$ cat src/rtl/sm4_pkg.sv
// Shared types, constants and the round linear transform for the SM4 datapath.
package sm4_pkg;

  localparam int unsigned SM4_ROUNDS = 32;

  typedef logic [31:0] sm4_word_t;

  typedef enum logic [1:0] {
    IDLE,
    RUN,
    DONE
  } sm4_core_state_e;

  // Encryption linear transform L(B) = B ^ rol2 ^ rol10 ^ rol18 ^ rol24.
  function automatic sm4_word_t sm4_l(input sm4_word_t b);
    return b ^ {b[29:0], b[31:30]} ^ {b[21:0], b[31:22]} ^ {b[13:0], b[31:14]} ^
           {b[7:0], b[31:8]};
  endfunction

endpackage

$ cat src/rtl/sbox.sv
// NUM parallel SM4 byte substitutions; byte i of din maps to byte i of dout.
module sbox #(
  parameter int unsigned NUM = 4
) (
  input  logic [8*NUM-1:0] din,
  output logic [8*NUM-1:0] dout
);

  // Entry 0 is the most significant byte of the first row.
  localparam logic [0:255][7:0] TABLE = {
    128'hd690e9fecce13db716b614c228fb2c05, 128'h2b679a762abe04c3aa44132649860699,
    128'h9c4250f491ef987a33540b43edcfac62, 128'he4b31ca9c908e89580df94fa758f3fa6,
    128'h4707a7fcf37317ba83593c19e6854fa8, 128'h686b81b27164da8bf8eb0f4b70569d35,
    128'h1e240e5e6358d1a225227c3b01217887, 128'hd40046579fd327524c3602e7a0c4c89e,
    128'heabf8ad240c738b5a3f7f2cef96115a1, 128'he0ae5da49b341a55ad933230f58cb1e3,
    128'h1df6e22e8266ca60c02923ab0d534e6f, 128'hd5db3745defd8e2f03ff6a726d6c5b51,
    128'h8d1baf92bbddbc7f11d95c411f105ad8, 128'h0ac13188a5cd7bbd2d74d012b8e5b4b0,
    128'h8969974a0c96777e65b9f109c56ec684, 128'h18f07dec3adc4d2079ee5f3ed7cb3948
  };

  // Independent table lookup per byte lane.
  always_comb begin
    dout = '0;
    for (int unsigned i = 0; i < NUM; i++) begin
      dout[8*i +: 8] = TABLE[din[8*i +: 8]];
    end
  end

endmodule

$ cat src/rtl/sm4_cipher_core.sv
// Iterative SM4 encrypt/decrypt core: one round per clock, 32 rounds per block,
// valid/ready on both sides, result registered and held until consumed.
module sm4_cipher_core
  import sm4_pkg::*;
#(
  parameter int unsigned ROUNDS = SM4_ROUNDS
) (
  input  logic          clk,
  input  logic          rst_n,
  input  logic [1023:0] round_keys,
  input  logic          in_valid,
  output logic          in_ready,
  input  logic [127:0]  in_data,
  input  logic          in_decrypt,
  output logic          out_valid,
  input  logic          out_ready,
  output logic [127:0]  out_data,
  output logic          busy
);

  localparam logic [4:0] LAST_RND = 5'(ROUNDS - 1);

  sm4_core_state_e state_q, state_d;
  logic [4:0]      rnd_q, rnd_d;
  logic [127:0]    x_q, x_d;
  logic            decrypt_q, decrypt_d;
  logic [127:0]    out_data_q, out_data_d;

  sm4_word_t  x0, x1, x2, x3;
  sm4_word_t  rk, t_in, t_out, x_new;
  logic [4:0] rk_idx;
  logic       accept;

  assign x0 = x_q[127:96];
  assign x1 = x_q[95:64];
  assign x2 = x_q[63:32];
  assign x3 = x_q[31:0];

  // Decryption walks the same key schedule backwards.
  assign rk_idx = decrypt_q ? (LAST_RND - rnd_q) : rnd_q;
  assign rk     = round_keys[{rk_idx, 5'd0} +: 32];
  assign t_in   = x1 ^ x2 ^ x3 ^ rk;

  sbox #(
    .NUM(4)
  ) u_sbox (
    .din (t_in),
    .dout(t_out)
  );

  assign x_new = x0 ^ sm4_l(t_out);

  assign in_ready  = (state_q == IDLE) | ((state_q == DONE) & out_ready);
  assign accept    = in_valid & in_ready;
  assign out_valid = (state_q == DONE);
  assign busy      = (state_q != IDLE);
  assign out_data  = out_data_q;

  // Next-state: load on acceptance, one round per RUN cycle, hold result in DONE.
  always_comb begin
    state_d    = state_q;
    rnd_d      = rnd_q;
    x_d        = x_q;
    decrypt_d  = decrypt_q;
    out_data_d = out_data_q;
    unique case (state_q)
      IDLE, DONE: begin
        if (accept) begin
          state_d   = RUN;
          x_d       = in_data;
          decrypt_d = in_decrypt;
          rnd_d     = '0;
        end else if ((state_q == DONE) && out_ready) begin
          state_d = IDLE;
        end
      end
      RUN: begin
        x_d = {x1, x2, x3, x_new};
        if (rnd_q == LAST_RND) begin
          state_d    = DONE;
          // Reverse transform R applied while capturing the result.
          out_data_d = {x_new, x3, x2, x1};
        end else begin
          rnd_d = rnd_q + 5'd1;
        end
      end
      default: state_d = IDLE;
    endcase
  end

  // State registers; reset discards any in-flight block.
  always_ff @(posedge clk or negedge rst_n) begin
    if (!rst_n) begin
      state_q    <= IDLE;
      rnd_q      <= '0;
      x_q        <= '0;
      decrypt_q  <= 1'b0;
      out_data_q <= '0;
    end else begin
      state_q    <= state_d;
      rnd_q      <= rnd_d;
      x_q        <= x_d;
      decrypt_q  <= decrypt_d;
      out_data_q <= out_data_d;
    end
  end

endmodule

$ cat config.mk
export PLATFORM = asap7
export DESIGN_NAME = sm4_cipher_core
export DESIGN_NICKNAME = d
export VERILOG_FILES = /design/src/rtl/sm4_pkg.sv /design/src/rtl/sbox.sv /design/src/rtl/sm4_cipher_core.sv
export SDC_FILE = /design/constraint.sdc
export NUM_CORES = 2
export LEC_CHECK = 0
export BUFFER_PORTS_ARGS = -buffer_cell BUFx2_ASAP7_75t_R
export CAP_MARGIN = 20
export CORE_AREA = 1 1 43 43.2
export CORNER = BC
export CTS_BUF_LIST = BUFx8_ASAP7_75t_R
export DETAILED_ROUTE_END_ITERATION = 6
export DIE_AREA = 0 0 44 44.2
export PLACE_DENSITY = 0.68
export SLEW_MARGIN = 20
export SYNTH_ARGS = -nofsm -noshare
export SYNTH_HDL_FRONTEND = slang
export SYNTH_SLANG_ARGS = --single-unit
$ cat constraint.sdc
# times in ps, capacitances in fF
create_clock -name clk -period 1100 [get_ports clk]
set_clock_uncertainty 15 [all_clocks]
set_input_delay 55 -clock clk [delete_from_list [all_inputs] [get_ports clk]]
set_output_delay 55 -clock clk [all_outputs]
set_load 2 [all_outputs]
==> key figures <==
Clocking
  – Clock sink count: 264
  – Max Root-Sink Buffers: 3
  – Clk pin slew, worst setup/hold paths: 13 ps
  – Postcts setup bufs: 0
  – Hold buffers post-CTS: 134
  – TritonCTS clock tree: built
  – CTS Root Cell: BUFx8
  – H-tree levels: 1
  – Worst-Skew Late Latency: 68 ps
  – Post_cts resized: 0
  – Number of CTS-inserted buffers: 31

Route
  – Vias after detailed routing: 82536
  – WL M4: 7919 um
  – Final wirelength: 34250 um
  – Post-route DRC: 0
  – Per-cell routed wire length: 3.930 um
  – First DRT Iteration DRCs: 3426
  – M3 routed WL: 14740 um
  – Antenna Violating Nets Remaining: 0
  – M2 wire length: 8815 um
  – Number of iterations in the first detailed-routing pass: 6
  – Vias per inst: 9.472
  – DR top layer: M7

Global routing
  – Vias in the first global route: 68028
  – GRT Util Overall: 0.1965
  – Grt ovf: 0
  – First-pass GRT wire length: 46000 um
  – Largest net degree at the start of global routing: 165

Floorplan
  – Core area: 0.001767 mm^2
  – Die height: 44.20 um
  – Initial Util: 0.4405
  – Die width: 44 um
  – Die area: 0.001945 mm^2
  – I/O Pins: 1288
  – Rows: 156

Hold path
  – Worst min path class: in -> reg

Synthesis
  – Post-Syn Area: 778.4 um^2
  – FFs w/ async S/R, synth: 1.000
  – Synthesized flop and latch total: 264
  – Synth unique cells: 52
  – Synth warn: 1
  – Cells after synthesis: 7257
  – Avg Cell Area, Syn: 0.1073 um^2
  – Synth Flop Type: DFFASRHQNx1
  – Post-synthesis sequential area ratio: 0.1286

Timing
  – Min cycle time layout: 895.9 ps
  – Achievable Freq: 1116 MHz
  – Setup Viol. Count Final: 0
  – Slew headroom: -0.05114
  – Aggregate negative setup slack: 0 ps
  – Fin crit share: 0.8145
  – Least-Margin Pin Slew: 336.4 ps
  – Final hold vios: 0
  – Slew Limit Fails: 34
  – RSZ-0062 raised after global routing: false

Placed design
  – Dpl hpwl: 26380 um
  – Final Wtd Congestion: 0.6948
  – Area after DPL: 841.7 um^2
  – IO Port Bufs: 1287
  – DP Cell Count: 8519

Flow run
  – Max-cap viol count: 0

Finish
  – Utilization after layout: 0.4867
  – Commonest non-fill, non-tap cell in the layout: BUFx2
  – Non-filler instance count after layout: 8714
  – Commonest cells after routing, fill and taps aside: BUFx2 (1426), NAND2x1 (921), INVx1 (856), OA211x2 (783), AO21x1 (723)
  – Fraction of layout cells with a size suffix above 1: 0.4300
  – Nets: 9462
  – Number of antenna repair diodes: 0
  – Final Cell Area: 860.2 um^2
  – Area Overhead vs Synth: 10.51%

Worst setup path
  – Critical path fanouts, max: 126
  – CP required: 1137 ps
  – Crit Path Category: reg -> reg
  – Arrival @ worst endpoint: 933 ps
  – Startpoint types: flip-flop
  – Critical path capture point type: flip-flop

Run status
  – Failing checks: slew limit
  – Status: complete, but fails checks
## registers in the layout, indices dropped and copies added (netlist names)
signal / flops
decrypt_q: 1
out_data: 128
rnd_q: 5
state_q: 2
x_q: 128
## synth_stat cells, drive strengths merged (91+ instances only)
cell / n / area (um^2)
OAI22: 91 / 13.27
INV: 847 / 37.09
BUF: 757 / 62.10
XNOR2: 213 / 35.01
NAND2: 930 / 81.71
AO21: 723 / 63.25
OA211: 783 / 91.33
DFFASRHQN: 264 / 100.1
AO221: 292 / 42.57
AO32: 180 / 21.00
OA33: 112 / 16.33
OA21: 307 / 31.33
OR3: 253 / 22.13
AND2: 504 / 44.26
NOR2: 258 / 22.57
AND3: 113 / 9.885
## critical path, cell delays in order, from the launching register on
cell and delay (ps):
DFFASRHQNx1 53, BUFx6f 25, BUFx6f 53, NAND2x1 45, OA211x2 26, OA33x2 23, AO21x1 14, AND3x1 37
OR3x1 34, NAND2x1 77, OA211x2 76, NOR3x1 12, AOI221x1 13, OR4x1 34, OA211x2 35, XOR2x2 35
XNOR2x1 21, XNOR2x1 21, AO221x1 21
## metal layers
layer,up-vias,track usage
M1,27992,-
M2,42196,0.3855
M3,10483,0.3630
M4,1725,0.1434
M5,120,0.07684
M6,20,0.007250
M7,-,0.0003970
## kinds of logic after synthesis
logic type	share of synthesized area
AOI/OAI and AO/OA	0.4254
and+or+nand+nor	0.2682
buffers and inverters	0.1274
DFF	0.1286
xor gates and xnor gates	0.04932
adders and majority gates	0.001011
other	0.00005619
## per-stage QoR
| step | worst slack [ps] | hold WS, ps |
|---|---|---|
| 5_1_grt | 199.4 | -0.6697 |
| 3_3_place_gp | 261.0 | 32.70 |
| 2_1_floorplan | 578.6 | 23.10 |
| 6_report | 204.1 | 1.546 |
| 4_1_cts | 243.4 | 0.04251 |
| 3_5_place_dp | 249.4 | 33.67 |
## final cells by class
cell class,instances,area [um^2]
Clock buffer,35,6.124
Clock inverter,16,0.8456
Fill cell,9607,907.1
Inverter,847,37.16
Multi-Input combinational cell,5388,579.5
Sequential cell,264,100.1
Tap cell,391,11.40
Tie cell,264,11.55
Timing Repair Buffer,1509,113.6
## path summary, 6_finish.rpt
check | from | endpoint | slack (ps) | cells after the start
min reg2reg | out_data[42]$_DFFE_PN0P_ | out_data[42]$_DFFE_PN0P_ | 34 | 2
max | rnd_q[1]$_DFFE_PN0P_ | x_q[10]$_DFFE_PN0P_ | 204 | 18
max in group asynchronous | rst_n | out_data[33]$_DFFE_PN0P_ | 885 | 4
max reg2reg | rnd_q[1]$_DFFE_PN0P_ | x_q[10]$_DFFE_PN0P_ | 204 | 18
min | in_data[109] | x_q[109]$_DFFE_PN0P_ | 2 | 3
min in group asynchronous | rst_n | out_data[12]$_DFFE_PN0P_ | 7 | 3
Power is not shown: default switching activity piles up to over one toggle a cycle in this logic, so the estimate is an artifact.
